Note: the PDK is modified. The flow below ran on IHP SG13G2 with a modified .lib file, in which the cells' delays, pin capacitances and power were randomly rescaled. The results are therefore not those of the original IHP SG13G2. The other PDK files (.lef, .gds, wire RC) are unchanged.

--- config.mk ---
export PLATFORM = ihp-sg13g2
export DESIGN_NAME = ads_frame_reader
export DESIGN_NICKNAME = d
export VERILOG_FILES = /design/src/rtl/ads_frame_reader.sv
export SDC_FILE = /design/constraint.sdc
export NUM_CORES = 1
export LEC_CHECK = 0
export BUFFER_PORTS_ARGS = -buffer_cell sg13g2_buf_2
export CAP_MARGIN = 25
export CELL_PAD_IN_SITES_DETAIL_PLACEMENT = 1
export CELL_PAD_IN_SITES_GLOBAL_PLACEMENT = 1
export CORE_ASPECT_RATIO = 0.8
export CORE_MARGIN = 24
export CORE_UTILIZATION = 47
export DETAILED_ROUTE_END_ITERATION = 7
export GPL_TIMING_DRIVEN = 0
export HOLD_SLACK_MARGIN = 0.15
export LIB_FILES = /design/modified/sg13g2_stdcell_typ_1p20V_25C.lib
export PLACE_DENSITY_LB_ADDON = 0.1
export REMOVE_ABC_BUFFERS = 1
export SLEW_MARGIN = 20
export SYNTH_ARGS = -nofsm -noshare
export SYNTH_HDL_FRONTEND = slang
export SYNTH_SLANG_ARGS = --single-unit
--- constraint.sdc ---
create_clock -name clk -period 2.01 [get_ports clk]
set_input_delay 0.1005 -clock clk [delete_from_list [all_inputs] [get_ports clk]]
set_output_delay 0.1005 -clock clk [all_outputs]
set_load 0.01 [all_outputs]
--- src/rtl/ads_frame_reader.sv ---
// SPI front-end for an ADS1299-class ADC in RDATAC mode: reads one frame per
// DRDY falling edge and emits each channel as a Q2.29 sample with a one-cycle valid.
module ads_frame_reader #(
   parameter int CLK_DIV = 4,
   parameter int NCH     = 8
) (
   input  logic        clk,
   input  logic        rst,
   input  logic        en,
   input  logic        drdy_n,
   input  logic        miso,
   output logic        sclk,
   output logic        cs_n,
   output logic        mosi,
   output logic [31:0] sample,
   output logic [2:0]  ch,
   output logic        valid,
   output logic [23:0] status,
   output logic        frame_done,
   output logic        overrun
);
   // state  | meaning
   // IDLE   | cs_n high, waiting for a synchronized DRDY falling edge
   // SETUP  | cs_n low, CLK_DIV cycles before the first SCLK rise
   // SCK_HI | sclk high half-period
   // SCK_LO | sclk low half-period; miso captured on entry
   // HOLD   | sclk low, cs_n held low before release and frame_done
   localparam logic [2:0] IDLE   = 3'd0;
   localparam logic [2:0] SETUP  = 3'd1;
   localparam logic [2:0] SCK_HI = 3'd2;
   localparam logic [2:0] SCK_LO = 3'd3;
   localparam logic [2:0] HOLD   = 3'd4;

   localparam int TW = $clog2(CLK_DIV + 1);
   localparam logic [TW-1:0] T_HALF    = TW'(CLK_DIV - 1);
   localparam logic [TW-1:0] T_HOLD    = TW'(CLK_DIV);
   localparam logic [3:0]    LAST_WORD = 4'(NCH);

   logic          drdy_s1_q, drdy_s1_d;
   logic          drdy_s2_q, drdy_s2_d;
   logic          drdy_s3_q, drdy_s3_d;
   logic          edge_q, edge_d;
   logic [2:0]    state_q, state_d;
   logic [TW-1:0] timer_q, timer_d;
   logic [4:0]    bit_idx_q, bit_idx_d;
   logic [3:0]    word_idx_q, word_idx_d;
   logic [23:0]   shift_q, shift_d;
   logic          word_done_q, word_done_d;
   logic [3:0]    done_word_q, done_word_d;
   logic          sclk_q, sclk_d;
   logic          cs_n_q, cs_n_d;
   logic [31:0]   sample_q, sample_d;
   logic [2:0]    ch_q, ch_d;
   logic          valid_q, valid_d;
   logic [23:0]   status_q, status_d;
   logic          frame_done_q, frame_done_d;
   logic          overrun_q, overrun_d;

   always_comb begin
      drdy_s1_d    = drdy_n;
      drdy_s2_d    = drdy_s1_q;
      drdy_s3_d    = drdy_s2_q;
      edge_d       = drdy_s3_q & ~drdy_s2_q;
      state_d      = state_q;
      timer_d      = timer_q;
      bit_idx_d    = bit_idx_q;
      word_idx_d   = word_idx_q;
      shift_d      = shift_q;
      word_done_d  = 1'b0;
      done_word_d  = done_word_q;
      sclk_d       = sclk_q;
      cs_n_d       = cs_n_q;
      sample_d     = sample_q;
      ch_d         = ch_q;
      valid_d      = 1'b0;
      status_d     = status_q;
      frame_done_d = 1'b0;
      overrun_d    = overrun_q;

      if (!en) begin
         state_d    = IDLE;
         timer_d    = '0;
         bit_idx_d  = '0;
         word_idx_d = '0;
         cs_n_d     = 1'b1;
         sclk_d     = 1'b0;
         overrun_d  = 1'b0;
      end else begin
         // A completed word is published the cycle after its last SCLK low phase.
         if (word_done_q) begin
            if (done_word_q == 4'd0) begin
               status_d = shift_q;
            end else begin
               sample_d = {shift_q[23], shift_q[23], shift_q, 6'b0};
               ch_d     = 3'(done_word_q - 4'd1);
               valid_d  = 1'b1;
            end
         end

         if (edge_q && (state_q != IDLE)) overrun_d = 1'b1;

         case (state_q)
            IDLE: begin
               if (edge_q) begin
                  state_d    = SETUP;
                  cs_n_d     = 1'b0;
                  timer_d    = T_HALF;
                  bit_idx_d  = '0;
                  word_idx_d = '0;
               end
            end
            SETUP: begin
               if (timer_q == '0) begin
                  state_d = SCK_HI;
                  sclk_d  = 1'b1;
                  timer_d = T_HALF;
               end else begin
                  timer_d = timer_q - TW'(1);
               end
            end
            SCK_HI: begin
               if (timer_q == '0) begin
                  state_d = SCK_LO;
                  sclk_d  = 1'b0;
                  shift_d = {shift_q[22:0], miso};
                  timer_d = T_HALF;
               end else begin
                  timer_d = timer_q - TW'(1);
               end
            end
            SCK_LO: begin
               if (timer_q == '0) begin
                  if (bit_idx_q == 5'd23) begin
                     word_done_d = 1'b1;
                     done_word_d = word_idx_q;
                     bit_idx_d   = '0;
                     if (word_idx_q == LAST_WORD) begin
                        state_d = HOLD;
                        timer_d = T_HOLD;
                     end else begin
                        word_idx_d = word_idx_q + 4'd1;
                        state_d    = SCK_HI;
                        sclk_d     = 1'b1;
                        timer_d    = T_HALF;
                     end
                  end else begin
                     bit_idx_d = bit_idx_q + 5'd1;
                     state_d   = SCK_HI;
                     sclk_d    = 1'b1;
                     timer_d   = T_HALF;
                  end
               end else begin
                  timer_d = timer_q - TW'(1);
               end
            end
            HOLD: begin
               if (timer_q == '0) begin
                  state_d      = IDLE;
                  cs_n_d       = 1'b1;
                  frame_done_d = 1'b1;
               end else begin
                  timer_d = timer_q - TW'(1);
               end
            end
            default: begin
               state_d = IDLE;
               cs_n_d  = 1'b1;
               sclk_d  = 1'b0;
            end
         endcase
      end
   end

   always_ff @(posedge clk or posedge rst) begin
      if (rst) begin
         drdy_s1_q    <= 1'b1;
         drdy_s2_q    <= 1'b1;
         drdy_s3_q    <= 1'b1;
         edge_q       <= 1'b0;
         state_q      <= IDLE;
         timer_q      <= '0;
         bit_idx_q    <= '0;
         word_idx_q   <= '0;
         shift_q      <= '0;
         word_done_q  <= 1'b0;
         done_word_q  <= '0;
         sclk_q       <= 1'b0;
         cs_n_q       <= 1'b1;
         sample_q     <= '0;
         ch_q         <= '0;
         valid_q      <= 1'b0;
         status_q     <= '0;
         frame_done_q <= 1'b0;
         overrun_q    <= 1'b0;
      end else begin
         drdy_s1_q    <= drdy_s1_d;
         drdy_s2_q    <= drdy_s2_d;
         drdy_s3_q    <= drdy_s3_d;
         edge_q       <= edge_d;
         state_q      <= state_d;
         timer_q      <= timer_d;
         bit_idx_q    <= bit_idx_d;
         word_idx_q   <= word_idx_d;
         shift_q      <= shift_d;
         word_done_q  <= word_done_d;
         done_word_q  <= done_word_d;
         sclk_q       <= sclk_d;
         cs_n_q       <= cs_n_d;
         sample_q     <= sample_d;
         ch_q         <= ch_d;
         valid_q      <= valid_d;
         status_q     <= status_d;
         frame_done_q <= frame_done_d;
         overrun_q    <= overrun_d;
      end
   end

   assign sclk       = sclk_q;
   assign cs_n       = cs_n_q;
   assign mosi       = 1'b0;
   assign sample     = sample_q;
   assign ch         = ch_q;
   assign valid      = valid_q;
   assign status     = status_q;
   assign frame_done = frame_done_q;
   assign overrun    = overrun_q;

endmodule

--- ihp-sg13g2_excerpts/config.mk ---
# Some lines of ihp-sg13g2/config.mk
# A value set with ?= is a default, which the design's own settings replace.
export DONT_USE_CELLS += \
sg13g2_lgcp_1 \
sg13g2_sighold \
sg13g2_slgcp_1 \
sg13g2_dfrbp_2
export CORE_MARGIN ?= 17.5
export PLACE_DENSITY ?= 0.65
export MIN_ROUTING_LAYER    ?= Metal2
export MAX_ROUTING_LAYER    ?= Metal5
--- ihp-sg13g2_excerpts/tech.lef ---
# Some lines of ihp-sg13g2/lef/sg13g2_tech.lef
LAYER Metal2
  TYPE ROUTING ;
  DIRECTION VERTICAL ;
  PITCH 0.48 ;
  WIDTH 0.20 ;
END Metal2
LAYER Metal3
  TYPE ROUTING ;
  DIRECTION HORIZONTAL ;
  PITCH 0.42 ;
  WIDTH 0.20 ;
END Metal3
LAYER Metal4
  TYPE ROUTING ;
  DIRECTION VERTICAL ;
  PITCH 0.48 ;
  WIDTH 0.20 ;
END Metal4
LAYER Metal5
  TYPE ROUTING ;
  DIRECTION HORIZONTAL ;
  PITCH 0.42 ;
  WIDTH 0.20 ;
END Metal5
# Some lines of ihp-sg13g2/lef/sg13g2_stdcell.lef
SITE CoreSite
  CLASS CORE ;
  SIZE 0.48 BY 3.78 ;
END CoreSite
--- ihp-sg13g2_excerpts/setRC.tcl ---
# Some lines of ihp-sg13g2/setRC.tcl
# kohm/um and pF/um, for estimates until the routed wires are extracted.
set_layer_rc -layer Metal2 -resistance 2.53519E-03 -capacitance 1.69121E-04
set_layer_rc -layer Metal3 -resistance 1.54329E-03 -capacitance 1.82832E-04
set_layer_rc -layer Metal4 -resistance 6.31424E-04 -capacitance 1.66454E-04
set_layer_rc -layer Metal5 -resistance 6.84051E-04 -capacitance 8.57431E-05
set_wire_rc -signal -resistance 2.07259E-03 -capacitance 1.73072E-04
set_wire_rc -clock -resistance 2.48603E-03 -capacitance 1.44812E-04
--- ihp-sg13g2_excerpts/modified/cells.lib ---
/* modified .lib: these are not the original PDK's values */
/* Excerpt of the modified library that the flow read. It holds, for a selection of cell families,
   the type with the most total area after synthesis of run 1. Some cells of the worst setup path
   after layout of run 1 are included. Delay tables are given for some arcs of that path, cut to the
   rows and columns near its slews and loads. Of an arc's conditions, only those that set its delay
   on the path are kept. Further tables are examples, with their first few index points only. Other
   cells, attributes and tables are omitted. */
/* /design/modified/sg13g2_stdcell_typ_1p20V_25C.lib (modified) */
library (sg13g2_stdcell_typ_1p20V_25C) {
  delay_model : table_lookup;
  capacitive_load_unit (1,pf);
  leakage_power_unit : "1pW";
  time_unit : "1ns";
  voltage_unit : "1V";
  nom_voltage : 1.2;
  power_lut_template (POWER_7x7ds1) {
    variable_1 : input_transition_time;
    variable_2 : total_output_net_capacitance;
  }
  lu_table_template (TIMING_DELAY_7x7ds1) {
    variable_1 : input_net_transition;
    variable_2 : total_output_net_capacitance;
  }
  power_lut_template (passive_POWER_7x1ds1) {
    variable_1 : input_transition_time;
  }
  cell (sg13g2_a21oi_1) {
    area : 9.072;
    cell_leakage_power : 159.123;
    pin (Y) {
      direction : "output";
      function : "!((A1*A2)+B1)";
      timing () {
        related_pin : "A1";
        timing_sense : negative_unate;
        timing_type : combinational;
        cell_rise (TIMING_DELAY_7x7ds1) {
          index_1 ("0.0186, 0.0966, 0.174");
          index_2 ("0.001, 0.0234, 0.039");
          values ( \
            "0.0309607, 0.117944, 0.177366", \
            "0.0479475, 0.139367, 0.199069", \
            "0.0572462, 0.157378, 0.21784" \
          );
        }
      }
    }
    pin (A1) {
      direction : "input";
      capacitance : 0.00346601;
      rise_capacitance : 0.00343381;
      fall_capacitance : 0.00349821;
    }
    pin (A2) {
      direction : "input";
      capacitance : 0.00350691;
      rise_capacitance : 0.00356019;
      fall_capacitance : 0.00345363;
    }
    pin (B1) {
      direction : "input";
      capacitance : 0.00331003;
      rise_capacitance : 0.00339112;
      fall_capacitance : 0.00322896;
    }
  }
  cell (sg13g2_and2_1) {
    area : 9.072;
    cell_leakage_power : 290.357;
    pin (X) {
      direction : "output";
      function : "(A*B)";
      timing () {
        related_pin : "A";
        timing_sense : positive_unate;
        timing_type : combinational;
        cell_rise (TIMING_DELAY_7x7ds1) {
          index_1 ("0.0186, 0.0966");
          index_2 ("0.001, 0.0234");
          values ( \
            "0.0377896, 0.0769967", \
            "0.0561377, 0.0958996" \
          );
        }
      }
    }
    pin (A) {
      direction : "input";
      capacitance : 0.00239001;
      rise_capacitance : 0.00239171;
      fall_capacitance : 0.0023883;
    }
    pin (B) {
      direction : "input";
      capacitance : 0.00238395;
      rise_capacitance : 0.00243413;
      fall_capacitance : 0.00233378;
    }
  }
  cell (sg13g2_buf_1) {
    area : 7.2576;
    cell_leakage_power : 201.88;
    pin (X) {
      direction : "output";
      function : "A";
    }
    pin (A) {
      direction : "input";
      capacitance : 0.00224076;
      rise_capacitance : 0.0022698;
      fall_capacitance : 0.00221171;
    }
  }
  cell (sg13g2_buf_2) {
    area : 9.072;
    pin (X) {
      direction : "output";
      function : "A";
      timing () {
        related_pin : "A";
        timing_sense : positive_unate;
        timing_type : combinational;
        cell_rise (TIMING_DELAY_7x7ds1) {
          index_1 ("0.0186, 0.0966, 0.174");
          index_2 ("0.001, 0.0468");
          values ( \
            "0.0420512, 0.0946515", \
            "0.0701313, 0.123542", \
            "0.0882998, 0.142822" \
          );
        }
      }
    }
    pin (A) {
      direction : "input";
      capacitance : 0.00259307;
      rise_capacitance : 0.00263637;
      fall_capacitance : 0.00254976;
    }
  }
  cell (sg13g2_dfrbpq_1) {
    area : 48.9888;
    cell_leakage_power : 704.512;
    pin (Q) {
      direction : "output";
      function : "IQ";
      timing () {
        related_pin : "CLK";
        timing_sense : non_unate;
        timing_type : rising_edge;
        cell_rise (TIMING_DELAY_7x7ds1) {
          index_1 ("0.0186, 0.0966");
          index_2 ("0.001, 0.0234, 0.039");
          values ( \
            "0.128176, 0.181676, 0.217195", \
            "0.158984, 0.212956, 0.24857" \
          );
        }
      }
    }
    pin (CLK) {
      direction : "input";
      capacitance : 0.00235423;
      rise_capacitance : 0.00252395;
      fall_capacitance : 0.00215622;
      internal_power () {
        rise_power (passive_POWER_7x1ds1) {
          index_1 ("0.0186, 0.0966, 0.174");
          values ( \
            "0.00740136, 0.00714254, 0.00716022" \
          );
        }
      }
    }
    pin (D) {
      direction : "input";
      capacitance : 0.00120668;
      rise_capacitance : 0.0011981;
      fall_capacitance : 0.00121526;
    }
    pin (RESET_B) {
      direction : "input";
      capacitance : 0.00432366;
      rise_capacitance : 0.0043321;
      fall_capacitance : 0.00431662;
    }
    ff (IQ,IQN) {
      clear : "RESET_B'";
      clocked_on : "CLK";
      next_state : "D";
    }
  }
  cell (sg13g2_dlygate4sd3_1) {
    area : 16.3296;
    pin (X) {
      direction : "output";
      function : "A";
      timing () {
        related_pin : "A";
        timing_sense : positive_unate;
        timing_type : combinational;
        cell_rise (TIMING_DELAY_7x7ds1) {
          index_1 ("0.0186, 0.0966, 0.174");
          index_2 ("0.001, 0.0234");
          values ( \
            "0.258788, 0.317216", \
            "0.289252, 0.347708", \
            "0.311755, 0.37015" \
          );
        }
      }
    }
    pin (A) {
      direction : "input";
      capacitance : 0.00148673;
      rise_capacitance : 0.00146833;
      fall_capacitance : 0.00150515;
    }
  }
  cell (sg13g2_inv_1) {
    area : 5.4432;
    cell_leakage_power : 94.5048;
    pin (Y) {
      direction : "output";
      function : "!(A)";
      timing () {
        related_pin : "A";
        timing_sense : negative_unate;
        timing_type : combinational;
        cell_rise (TIMING_DELAY_7x7ds1) {
          index_1 ("0.0186, 0.0966");
          index_2 ("0.001, 0.0234");
          values ( \
            "0.0199478, 0.08235", \
            "0.0386384, 0.123558" \
          );
        }
      }
    }
    pin (A) {
      direction : "input";
      capacitance : 0.00298215;
      rise_capacitance : 0.00303597;
      fall_capacitance : 0.00292834;
    }
  }
  cell (sg13g2_mux2_1) {
    area : 18.144;
    cell_leakage_power : 273.436;
    pin (X) {
      direction : "output";
      function : "(!S*A0)+(S*A1)";
      timing () {
        related_pin : "S";
        timing_sense : negative_unate;
        timing_type : combinational;
        when : "(A0 * !A1)";
        cell_fall (TIMING_DELAY_7x7ds1) {
          index_1 ("0.0966, 0.174");
          index_2 ("0.001, 0.0234");
          values ( \
            "0.132434, 0.183258", \
            "0.148815, 0.199548" \
          );
        }
      }
      internal_power () {
        related_pin : "S";
        rise_power (POWER_7x7ds1) {
          index_1 ("0.0186, 0.0966");
          index_2 ("0.001, 0.0234");
          values ( \
            "0.00717065, 0.00747132", \
            "0.00709849, 0.00738392" \
          );
        }
      }
    }
    pin (A0) {
      direction : "input";
      capacitance : 0.00291958;
      rise_capacitance : 0.00296416;
      fall_capacitance : 0.00287498;
    }
    pin (A1) {
      direction : "input";
      capacitance : 0.00302884;
      rise_capacitance : 0.00307325;
      fall_capacitance : 0.00298444;
    }
    pin (S) {
      direction : "input";
      capacitance : 0.00530283;
      rise_capacitance : 0.00535142;
      fall_capacitance : 0.00525423;
    }
  }
  cell (sg13g2_nand2_1) {
    area : 7.2576;
    cell_leakage_power : 115.369;
    pin (Y) {
      direction : "output";
      function : "!(A*B)";
      timing () {
        related_pin : "A";
        timing_sense : negative_unate;
        timing_type : combinational;
        cell_fall (TIMING_DELAY_7x7ds1) {
          index_1 ("0.0186, 0.0966, 0.174, 0.3294");
          index_2 ("0.001, 0.0234");
          values ( \
            "0.0280388, 0.115452", \
            "0.049226, 0.154007", \
            "0.0611686, 0.187114", \
            "0.0775006, 0.239154" \
          );
        }
      }
    }
    pin (A) {
      direction : "input";
      capacitance : 0.00328996;
      rise_capacitance : 0.00333751;
      fall_capacitance : 0.00324241;
    }
    pin (B) {
      direction : "input";
      capacitance : 0.00339506;
      rise_capacitance : 0.00352947;
      fall_capacitance : 0.00326063;
    }
  }
  cell (sg13g2_nor2_1) {
    area : 7.2576;
    cell_leakage_power : 82.9235;
    pin (Y) {
      direction : "output";
      function : "!(A+B)";
      timing () {
        related_pin : "A";
        timing_sense : negative_unate;
        timing_type : combinational;
        cell_rise (TIMING_DELAY_7x7ds1) {
          index_1 ("0.0186, 0.0966, 0.174, 0.3294");
          index_2 ("0.001, 0.0234");
          values ( \
            "0.0327194, 0.134875", \
            "0.0511763, 0.159151", \
            "0.061205, 0.180333", \
            "0.0734797, 0.217592" \
          );
        }
      }
    }
    pin (A) {
      direction : "input";
      capacitance : 0.00310149;
      rise_capacitance : 0.00307242;
      fall_capacitance : 0.00313056;
    }
    pin (B) {
      direction : "input";
      capacitance : 0.00297744;
      rise_capacitance : 0.00305263;
      fall_capacitance : 0.00290225;
    }
  }
  cell (sg13g2_o21ai_1) {
    area : 9.072;
    cell_leakage_power : 120.308;
    pin (Y) {
      direction : "output";
      function : "!((A1+A2)*B1)";
      timing () {
        related_pin : "A1";
        timing_sense : negative_unate;
        timing_type : combinational;
        cell_rise (TIMING_DELAY_7x7ds1) {
          index_1 ("0.0186, 0.0966");
          index_2 ("0.001, 0.0234, 0.039");
          values ( \
            "0.0568153, 0.190083, 0.281336", \
            "0.0810461, 0.217627, 0.309121" \
          );
        }
      }
      internal_power () {
        related_pin : "B1";
        rise_power (POWER_7x7ds1) {
          index_1 ("0.0186, 0.0966");
          index_2 ("0.001, 0.0234, 0.039");
          values ( \
            "0.00138091, 0.00179967, 0.00179346", \
            "0.00125586, 0.00160722, 0.00163899" \
          );
        }
      }
    }
    pin (A1) {
      direction : "input";
      capacitance : 0.0032704;
      rise_capacitance : 0.00336025;
      fall_capacitance : 0.00318055;
    }
    pin (A2) {
      direction : "input";
      capacitance : 0.00324038;
      rise_capacitance : 0.00342171;
      fall_capacitance : 0.00305905;
    }
    pin (B1) {
      direction : "input";
      capacitance : 0.00311334;
      rise_capacitance : 0.00320063;
      fall_capacitance : 0.00302605;
    }
  }
  cell (sg13g2_or2_1) {
    area : 9.072;
    cell_leakage_power : 224.045;
    pin (X) {
      direction : "output";
      function : "(A+B)";
      timing () {
        related_pin : "A";
        timing_sense : positive_unate;
        timing_type : combinational;
        cell_rise (TIMING_DELAY_7x7ds1) {
          index_1 ("0.0186, 0.0966, 0.174");
          index_2 ("0.001, 0.0234");
          values ( \
            "0.0552394, 0.119894", \
            "0.0916598, 0.156827", \
            "0.115147, 0.181167" \
          );
        }
      }
    }
    pin (A) {
      direction : "input";
      capacitance : 0.00251812;
      rise_capacitance : 0.00250849;
      fall_capacitance : 0.00252775;
    }
    pin (B) {
      direction : "input";
      capacitance : 0.00234306;
      rise_capacitance : 0.00239594;
      fall_capacitance : 0.00229018;
    }
  }
  cell (sg13g2_tielo) {
    area : 7.2576;
    cell_leakage_power : 107.019;
    pin (L_LO) {
      direction : "output";
      function : "0";
    }
  }
}
The following results are with the modified .lib, not the original.
* Word-level counts from Yosys, hierarchy flattened
Index checks and enable logic that the tools add are counted.
** Storage, ports and cells
- Flip-flop bits (word level) :: 104
- Bits of input ports :: 5
- Word-level logic and storage cells :: 114
** Cells by class
- Eq/ne operators :: 20
- Mux-type cells :: 50
- Bitwise gates (word level) :: 3
- Add/subtract/negate cells :: 4
- Reductions and logical operators :: 18
** Operators with widths (number)
- two-way mux 3 bit :: 15
- != test 3 bit (second input constant) :: 8
- two-way mux 1 bit :: 20
- two-way mux 4 bit :: 5
- two-way mux 5 bit :: 4
- AND reduction 3 bit :: 6
- case mux 3 bit (5 select lines) :: 1
- AND reduction 5 bit :: 3
- case mux 3 bit (4 select lines) :: 1
- case mux 5 bit (2 select lines) :: 1
- case mux 4 bit (2 select lines) :: 1
- equality test 3 x 2 -> 1 bit (second input constant) :: 2
- zero test 3 bit :: 2
- subtractor 3 x 1 -> 3 bit (second input constant) :: 2
- adder 5 x 1 -> 5 bit (second input constant) :: 1
- equality test 5 bit (second input constant) :: 1
- != test 5 x 2 -> 1 bit (second input constant) :: 1
- adder 4 x 1 -> 4 bit (second input constant) :: 1
- equality test 4 bit (second input constant) :: 1
- zero test 4 bit :: 1
- != test 2 bit (second input constant) :: 2
- != test 4 bit (second input constant) :: 1
- case mux 1 bit (4 select lines) :: 1
- AND reduction 4 bit :: 1
- 11 further kinds :: 13

* Longest topological paths before layout
Gate-level depths: netlist of run 1.
- Depth in word-level cells :: 6
- Mapped depth :: 7

* Least setup slack after synthesis of run 1
No wires, ideal clock.
- Kind :: reg2reg
- Start :: register timer_q[0]
- End :: register word_idx_q[0]
- Setup slack :: 1096 ps
- Required time :: 1909 ps
- Stages on the path, launching flop included :: 7
- Path buffers :: 1
- Arrival :: 813 ps
- Cells stage by stage :: dfrbpq_1 -> or3_1 -> buf_4 -> nor3_2 -> nand2_2 -> or2_1 -> o21ai_1
** Between the ends
- Longest elaborated chain between the ends :: 3
** Ends and longest elaborated chain
- from (decl) :: line 44 : logic [TW-1:0] timer_q, timer_d;
- from (signal assigned) :: line 201 : timer_q <= timer_d;
- zero test 3 bit :: line 132 : if (timer_q == '0) begin
- != test 3 bit (no source line)
- AND reduction 5 bit (no source line)
- to (signal assigned) :: line 203 : word_idx_q <= word_idx_d;
- to (decl) :: line 46 : logic [3:0] word_idx_q, word_idx_d;
Every way passes these cells.
A chain may end at the register's enable or synchronous reset.

* Worst setup path in the final report of run 1
- Start :: input en
- End :: register sample_q[27] (netlist: sample[27])
** Between the ends
- Longest elaborated chain between the ends :: 1
** Ends and longest elaborated chain
- from (decl) :: line 9 : input logic en,
- AND reduction 3 bit (no source line)
- to (signal assigned) :: line 209 : sample_q <= sample_d;
- to (decl) :: line 52 : logic [31:0] sample_q, sample_d;
Every way passes these cells.

* Cells and area after synthesis of run 1, for the excerpt's cell types
** Instances and area
- dfrbpq_1 :: number 104, area of all instances 5094.8 um^2
- mux2_1 :: number 73, area of all instances 1324.5 um^2
- o21ai_1 :: number 25, area of all instances 226.8 um^2
- nor2_1 :: number 16, area of all instances 116.1 um^2
- a21oi_1 :: number 12, area of all instances 108.9 um^2
- nand2_1 :: number 14, area of all instances 101.6 um^2
- buf_1 :: number 12, area of all instances 87.1 um^2
- inv_1 :: number 11, area of all instances 59.9 um^2
- buf_2 :: number 6, area of all instances 54.4 um^2
- and2_1 :: number 4, area of all instances 36.3 um^2
- or2_1 :: number 4, area of all instances 36.3 um^2
- tielo :: number 1, area of all instances 7.3 um^2
- types not in the excerpt (20) :: number 50, area of all instances 625.9 um^2
- all cells :: number 332, area of all instances 7879.8 um^2

* Cell delays on the worst setup path of the routed design of run 1
Loads are pin plus wire capacitance. Wire resistance can move a delay away from a plain table lookup.
** Launch
- Kind :: in2reg
- Input arrival :: 0.1005 ns
** Arcs
- dlygate4sd3_1 :: pins A to X, edges rise to rise, wire delay to the input 0.0000 ns, slew at the input 0.0001 ns, fanout 1, load capacitance 0.0043 pF, cell delay 0.2602 ns
- buf_2 :: pins A to X, edges rise to rise, wire delay to the input 0.0000 ns, slew at the input 0.0294 ns, fanout 4, load capacitance 0.0285 pF, cell delay 0.0771 ns
- buf_1 :: pins A to X, edges rise to rise, wire delay to the input 0.0003 ns, slew at the input 0.0506 ns, fanout 8, load capacitance 0.0511 pF, cell delay 0.1543 ns
- nand2_1 :: pins A to Y, edges rise to fall, wire delay to the input 0.0012 ns, slew at the input 0.1596 ns, fanout 4, load capacitance 0.0169 pF, cell delay 0.1452 ns
- nor2_1 :: pins A to Y, edges fall to rise, wire delay to the input 0.0001 ns, slew at the input 0.1206 ns, fanout 1, load capacitance 0.0048 pF, cell delay 0.0731 ns
- buf_1 :: pins A to X, edges rise to rise, wire delay to the input 0.0001 ns, slew at the input 0.0516 ns, fanout 8, load capacitance 0.0607 pF, cell delay 0.1745 ns
- buf_1 :: pins A to X, edges rise to rise, wire delay to the input 0.0003 ns, slew at the input 0.1885 ns, fanout 8, load capacitance 0.0558 pF, cell delay 0.1969 ns
- buf_1 :: pins A to X, edges rise to rise, wire delay to the input 0.0004 ns, slew at the input 0.1738 ns, fanout 8, load capacitance 0.0491 pF, cell delay 0.1815 ns
- mux2_1 :: pins S to X, edges rise to fall, wire delay to the input 0.0007 ns, slew at the input 0.1538 ns, fanout 1, load capacitance 0.0032 pF, cell delay 0.1495 ns
** At the end point
- Arrival :: 1.5160 ns
- Required time :: 2.1218 ns
- Setup slack :: 0.6059 ns

The following results are with the modified .lib, not the original.
==> impl_metrics.ini, run 1 <==
[setup_path]
worst_r2r_path_depth = 6
required_ps = 2120
worstPathArrival_ps = 1520
critical_path_class = input pin to flip-flop
critPathLaunch = en
slowest_stage = dlygate4sd3_1
path_max_fanout = 8
reg2reg_to = shift_q[12]
crit_chain = dlygate4sd3_1 -> buf_2 -> buf_1 -> nand2_1 -> nor2_1 -> buf_1 -> buf_1 -> buf_1 -> mux2_1
endpoint_kind = flip-flop
timing.critical_path.mode_cell = buf_1
slowest_delay_ps = 260
r2r_start = timer_q[0]
start_kind = input pin
crit_end = sample[27]
ff2ff_setup_slack_ps = 690

[logic_synthesis]
synthesis.instances = 332
synth_area_leaders = dfrbpq_1, mux2_1, o21ai_1, nor2_1, a21oi_1
synthesis.area_sq_um = 7880
synth-seq-area-share_pct = 64.7
synth_area_per_cell_sq_um = 23.7
synth_top_area_cell = dfrbpq_1
ys_warn_count = 1
ys_seq_elements = 104
yosysTopAreaCellShare_pct = 64.7
synthDistinctLibCells = 32

[drt]
wl_metal2_mm = 7.41
vias = 2773
antenna_left = 0
route.detailed.drc = 0
drtIter0Drc = 154
dr_wl_metal3_mm = 6.80
vias_per_cell = 6.32
metal4_length_um = 86
avgRoutedWirePerCell_um = 32.6
highest-signal-layer = Metal4
drtPass1Iterations = 4
routed_wl_mm = 14.3

[timing]
rsz0062_at_grt = no
clock_skew_ps = 4.47
tns_ps = 0
whs_ps = 156
final_max_slew_viol_count = 0
slew_headroom_pct = 83.8
setup_viol_count_final = 0
period_needed_ps = 1400
tightest_slew_ps = 405
fin_crit_sh_pct = 69.9
drv_fanout = 1
finalHoldViolCount = 0
max_freq_mhz = 712

[pwr]
power.leakage_uw = 0.754
intPower_uw = 2700
p_sw_share_pct = 21.2
ir_drop_mv = 2.59
p_per_area_nw_per_um2 = 366
combPwrFrac_pct = 6.0
p_seq_share_pct = 57.5
p_switching_uw = 727
clkPwrFrac_pct = 36.5

[placement]
gp_congestion = 0.505
port_buffers = 62
post-place-cells = 411
dpl.hpwl_mm = 10.9
placed_area_sq_um = 8500

[clock_network]
clock_path_buffers = 2
clkLatencyLatePin_ps = 210
cts_sinks = 104
h-tree-depth = 4
cts_setup_buffers = 0
cts.reportedPaths.clkPinSlew_ps = 20
cts-root-buf = buf_8
cts_made_buffers = 17
cts_tree = built
cts_resized = 0

[global_routing]
groute.usage.overall_pct = 6.34
grt_max_degree = 17
grt_pass1_wl_mm = 22.4
antenna_found_initial = 0
grt_pass1_vias = 3106
grt_overflow = 0

[finish]
diodes = 0
fin_util_pct = 59.2
final_cell_area_sq_um = 9370
drive_gt1_share_pct = 22.1
area_delta_synth_final_pct = 18.9
fin_cells = 439
nets = 438

[floorplanning]
die_area_sq_um = 31600
tap-cell-count = 0
rows = 29
io-pin-count = 70
start_util_pct = 49.8
die_h_um = 164
core_sq_um = 15800
die-width_um = 193

[min_path]
hp-start = drdy_s1_q
min_path_type = flip-flop to flip-flop

[outcome]
violations = max-fanout violations
status = complete, but fails checks

[run]
cap_viol_max_count = 0
logic make-up after synthesis:
| logic type | synth area share, % |
|---|---|
| AO/OA/AOI/OAI | 5.69 |
| multiplexers | 17.8 |
| buffers and inverters | 3.71 |
| flip-flops | 64.7 |
| other | 0.0921 |
| AND/OR/NAND/NOR | 8.04 |
state kept, by name, indices dropped and copies added (netlist names), 3 cells and up:
name / flops
status: 24
sample: 24
bit_idx_q: 5
ch: 3
timer_q: 3
shift_q: 24
word_idx_q: 4
done_word_q: 4
state_q: 3
placed cells by master, fill, tap and decap left out, drive strengths merged, types with 4 or more instances in the layout:
cell and count:
o21ai 25, dfrbpq 104, tielo 7, inv 11
a21o 4, nor3 7, or2 4, buf 121
a21oi 12, nand3 9, nand2 16, and2 4
nor2 17, mux2 77
Yosys cell counts, drive strengths merged:
library cell / n
a21o: 4
a21oi: 12
a221oi: 2
a22oi: 3
and2: 4
and3: 1
buf: 23
dfrbpq: 104
inv: 11
mux2: 77
nand2: 16
nand2b: 3
nand3: 9
nand3b: 1
nand4: 1
nor2: 17
nor2b: 1
nor3: 7
nor4: 3
o21ai: 25
or2: 4
or3: 2
or4: 1
tielo: 1
worst max-delay path, delay by kind of cell:
| family | cells | cell delay, ps |
|---|---|---|
| buffers and inverters | 6 | 1040 |
| and+or+nand+nor | 2 | 220 |
| muxes | 1 | 150 |
repair_timing:
item / CTS / global route
hold endpoints to repair: 6 / 0
endpoints found under the setup margin: 0 / 0
hold buffers: 3 / 0
area by class of cell:
type	instances	area, sq um
fillers	919	6470
inverters	11	59.9
flip-flops and latches	104	5090
repair buffers	99	858
clock buffers	25	822
tie cells	7	50.8
multi-input cells	193	2490
metrics by stage:
step	setup slack, ps	total power (uW)
floorplan	303	2120
global placement	-353	2170
detailed placement	634	2190
CTS	588	3460
global route	467	3570
finish	606	3430
power groups by stage:
stage	Clock (uW)	Combinational, uW	Sequential (uW)
after floorplan	0	133	1990
after global placement	0	174	2000
after detailed placement	0	199	1990
after CTS	1280	204	1980
after global routing	1360	231	1980
final	1250	204	1970
layer usage:
metal   up-vias  GRT usage (%)
Metal1     1441              -
Metal2     1310           15.2
Metal3       22           10.6
Metal4        0              0
Metal5        -              0
worst min-delay path by stage:
| stage | end | slack, ps | depth (start not counted) |
|---|---|---|---|
| after CTS | drdy_s2_q | 160 | 0 |
| after global placement | drdy_s2_q | 150 | 0 |
| final | drdy_s2_q | 160 | 0 |
| after global routing | drdy_s2_q | 160 | 0 |
| after detailed placement | drdy_s2_q | 150 | 0 |
| after floorplan | drdy_s1_q | 140 | 1 |
Note: power is estimated with default switching activity, not from simulation.
==> run 2: changes to the inputs <==
--- a/config.mk
+++ b/config.mk
@@ -5,13 +5,14 @@
 export SDC_FILE = /design/constraint.sdc
 export NUM_CORES = 1
 export LEC_CHECK = 0
+export ABC_AREA = 1
 export BUFFER_PORTS_ARGS = -buffer_cell sg13g2_buf_2
 export CAP_MARGIN = 25
 export CELL_PAD_IN_SITES_DETAIL_PLACEMENT = 1
 export CELL_PAD_IN_SITES_GLOBAL_PLACEMENT = 1
 export CORE_ASPECT_RATIO = 0.8
 export CORE_MARGIN = 24
-export CORE_UTILIZATION = 47
+export CORE_UTILIZATION = 41
 export DETAILED_ROUTE_END_ITERATION = 7
 export GPL_TIMING_DRIVEN = 0
 export HOLD_SLACK_MARGIN = 0.15
==> constraint.sdc (replaced) <==
create_clock -name clk -period 1.15 [get_ports clk]
set_input_delay 0.0575 -clock clk [delete_from_list [all_inputs] [get_ports clk]]
set_output_delay 0.0575 -clock clk [all_outputs]
set_load 0.01 [all_outputs]
The following results are with the modified .lib, not the original.
==> impl_metrics.ini, run 2 <==
[outcome]
status = complete, but fails checks
violations = max-fanout violations

[setup_path]
endpoint_kind = flip-flop
reg2reg_to = shift_q[19]
r2r_start = state_q[2]
path_max_fanout = 8
crit_chain = nor2_2 -> inv_2 -> nor2_2 -> nand3_1 -> buf_1 -> buf_1 -> buf_1 -> buf_1 -> nor2_1 -> a21oi_1
slowest_delay_ps = 190
critical-path-top-delay-family = buffers and inverters
worstPathArrival_ps = 1170
ff2ff_setup_slack_ps = 90
timing.critical_path.mode_cell = buf_1
worst_r2r_path_depth = 10
required_ps = 1260
worst-path-buf-inv = 5
critical_path_class = flip-flop to flip-flop
slowest_stage = dfrbpq_1
start_kind = flip-flop

[pwr]
p_sw_share_pct = 25.6
power_uw = 6610
clkPwrFrac_pct = 33.6
p_seq_share_pct = 53.9
ir_drop_mv = 5.57
combPwrFrac_pct = 12.5
p_per_area_nw_per_um2 = 675
intPower_uw = 4920
p_switching_uw = 1690
power.leakage_uw = 1.02

[timing]
fin_crit_sh_pct = 92.5
max_freq_mhz = 940
period_needed_ps = 1060
finalHoldViolCount = 0
tightest_slew_ps = 292
final_max_slew_viol_count = 0
whs_ps = 159
drv_fanout = 1
tns_ps = 0
slew_headroom_pct = 88.4
clock_skew_ps = 6.02
setup_viol_count_final = 0

[floorplanning]
die_area_sq_um = 35600
rows = 32
core_sq_um = 18900
die_h_um = 174
tap-cell-count = 0
die-width_um = 205
io-pin-count = 70
start_util_pct = 42.7

[placement]
gp_congestion = 0.508
post-place-cells = 545
port_buffers = 62
dpl.hpwl_mm = 11.7

[min_path]
hold_path_end = drdy_s2_q
hp-start = drdy_s1_q
min_path_type = flip-flop to flip-flop
whs_path_depth = 0

[clock_network]
clkLatencyLatePin_ps = 210
cts_made_buffers = 17
cts-root-buf = buf_8
cts.reportedPaths.clkPinSlew_ps = 20
cts_sinks = 104
cts_tree = built
h-tree-depth = 4
clock_path_buffers = 2

[drt]
routed_wl_mm = 15.6
dr_wl_metal3_mm = 7.05
drtPass1Iterations = 4
metal4_length_um = 76
route.detailed.drc = 0
drtIter0Drc = 142
avgRoutedWirePerCell_um = 26.6
vias = 3350
wl_metal2_mm = 8.48
antenna_left = 0
vias_per_cell = 5.71

[global_routing]
grt_use_metal4_pct = 0
metal2_usage_pct = 14.9
grt_overflow = 0
grt-busiest-layer = Metal2
grt_max_degree = 17
grt_pass1_wl_mm = 25.0
antenna_found_initial = 0
grt_use_metal3_pct = 9.88
grt_pass1_vias = 3735
groute.usage.overall_pct = 6.06

[logic_synthesis]
synth_area_per_cell_sq_um = 17.5
synthFlopType = dfrbpq_1
synth_top_area_cell = dfrbpq_1
synthDistinctLibCells = 28
synthesis.instances = 462
synth.most_common_cell = dfrbpq_1
synth_common_cells = dfrbpq_1, nor2_1, a21oi_1, inv_1, a21o_1
ys_seq_elements = 104
synth_area_leaders = dfrbpq_1, nor2_1, a21oi_1, a21o_1, inv_1
yosysTopAreaCellShare_pct = 63.1
synthesis.area_sq_um = 8070
ys_warn_count = 1
synth-seq-area-share_pct = 63.1

[finish]
layout_common_cells = dfrbpq_1, nor2_1, buf_2, a21oi_1, inv_1
fin_cells = 587
diodes = 0
drive_gt1_share_pct = 17.7
area_delta_synth_final_pct = 21.3
nFillCells = 1256
mostFrequentLayoutCell = dfrbpq_1
nets = 586

[run]
cap_viol_max_count = 0
==> run 2: changes by cell type after synthesis, moves of 4 or more <==
| cell | delta |
|---|---|
| inv_1 | +43 |
| buf_1 | +10 |
| mux2_1 | -73 |
| a21o_1 | +21 |
| nor2_1 | +85 |
| mux2_2 | -4 |
| a21oi_1 | +59 |
| and2_1 | +9 |
| or2_1 | -4 |
| buf_2 | -4 |
| nand3_1 | -4 |
| nand2_1 | +7 |
| o21ai_1 | -17 |
==> run 2: metrics by stage <==
step | utilization (%) | area, sq um | setup WS, ps
2_1_floorplan | - | 7890 | -514
3_3_place_gp | 44.6 | 8450 | -1240
3_5_place_dp | 46.3 | 8750 | -21.0
4_1_cts | 51.5 | 9750 | 17.2
5_1_grt | 51.8 | 9800 | -21.3
6_report | 51.8 | 9800 | 86.6
==> run 2: repair_timing <==
item / in CTS / in global routing
pin swaps: 1 / 3
hold buffers: 10 / 0
setup buffers: 2 / 5
setup endpoints to repair: 10 / 20
gates resized for setup: 0 / 3
endpoints found under the hold margin: 12 / 0
==> run 2: cell families (layout without fill, tap and decap cells) <==
| kind of cell | count (synthesis) | count (layout) | synth area share [%] |
|---|---|---|---|
| flops | 104 | 104 | 63.1 |
| compound gates | 107 | 107 | 13.3 |
| simple gates | 162 | 162 | 16.0 |
| buf+inv | 84 | 203 | 6.81 |
| other cells | 1 | 7 | 0.0899 |
| xor+xnor | 4 | 4 | 0.719 |
==> run 2: layer usage <==
layer,up-vias,part of all wire (%)
Metal1,1791,-
Metal5,-,0
Metal2,1544,54
Metal3,15,45
Metal4,0,0.49
==> run 2: worst register-to-register path: stages (launching register included) <==
cell and delay [ps]:
dfrbpq_1 190, nor2_2 80, inv_2 50, nor2_2 50
nand3_1 100, buf_1 70, buf_1 110, buf_1 110
buf_1 120, nor2_1 60, a21oi_1 30
==> run 2: worst max path at each step <==
stage          startpoint             end  slack, ps  cells past startpoint
3_3_place_gp          rst       drdy_s3_q      -1240                      2
6_report       state_q[2]     shift_q[19]         90                     10
4_1_cts        timer_q[0]     shift_q[19]         20                      8
5_1_grt        state_q[2]  done_word_q[1]        -20                      7
3_5_place_dp   timer_q[0]      shift_q[8]        -20                      7
2_1_floorplan         rst    bit_idx_q[0]       -510                      1
==> run 2: final cells by class <==
type	instances	area, sq um	area share, %
inverter	57	319	3.26
multi-input combinational	273	2420	24.7
timing repair buffer	121	1090	11.1
sequential	104	5090	52.0
tie	7	50.8	0.519
clock buffer	25	822	8.39
==> run 2: power groups by stage <==
| stage | registers (uW) | clock network (uW) | logic [uW] |
|---|---|---|---|
| 5_1_grt | 3590 | 2410 | 960 |
| 3_3_place_gp | 3590 | 0 | 736 |
| 3_5_place_dp | 3590 | 0 | 787 |
| 6_report | 3560 | 2220 | 826 |
| 2_1_floorplan | 3570 | 0 | 529 |
| 4_1_cts | 3570 | 2280 | 818 |
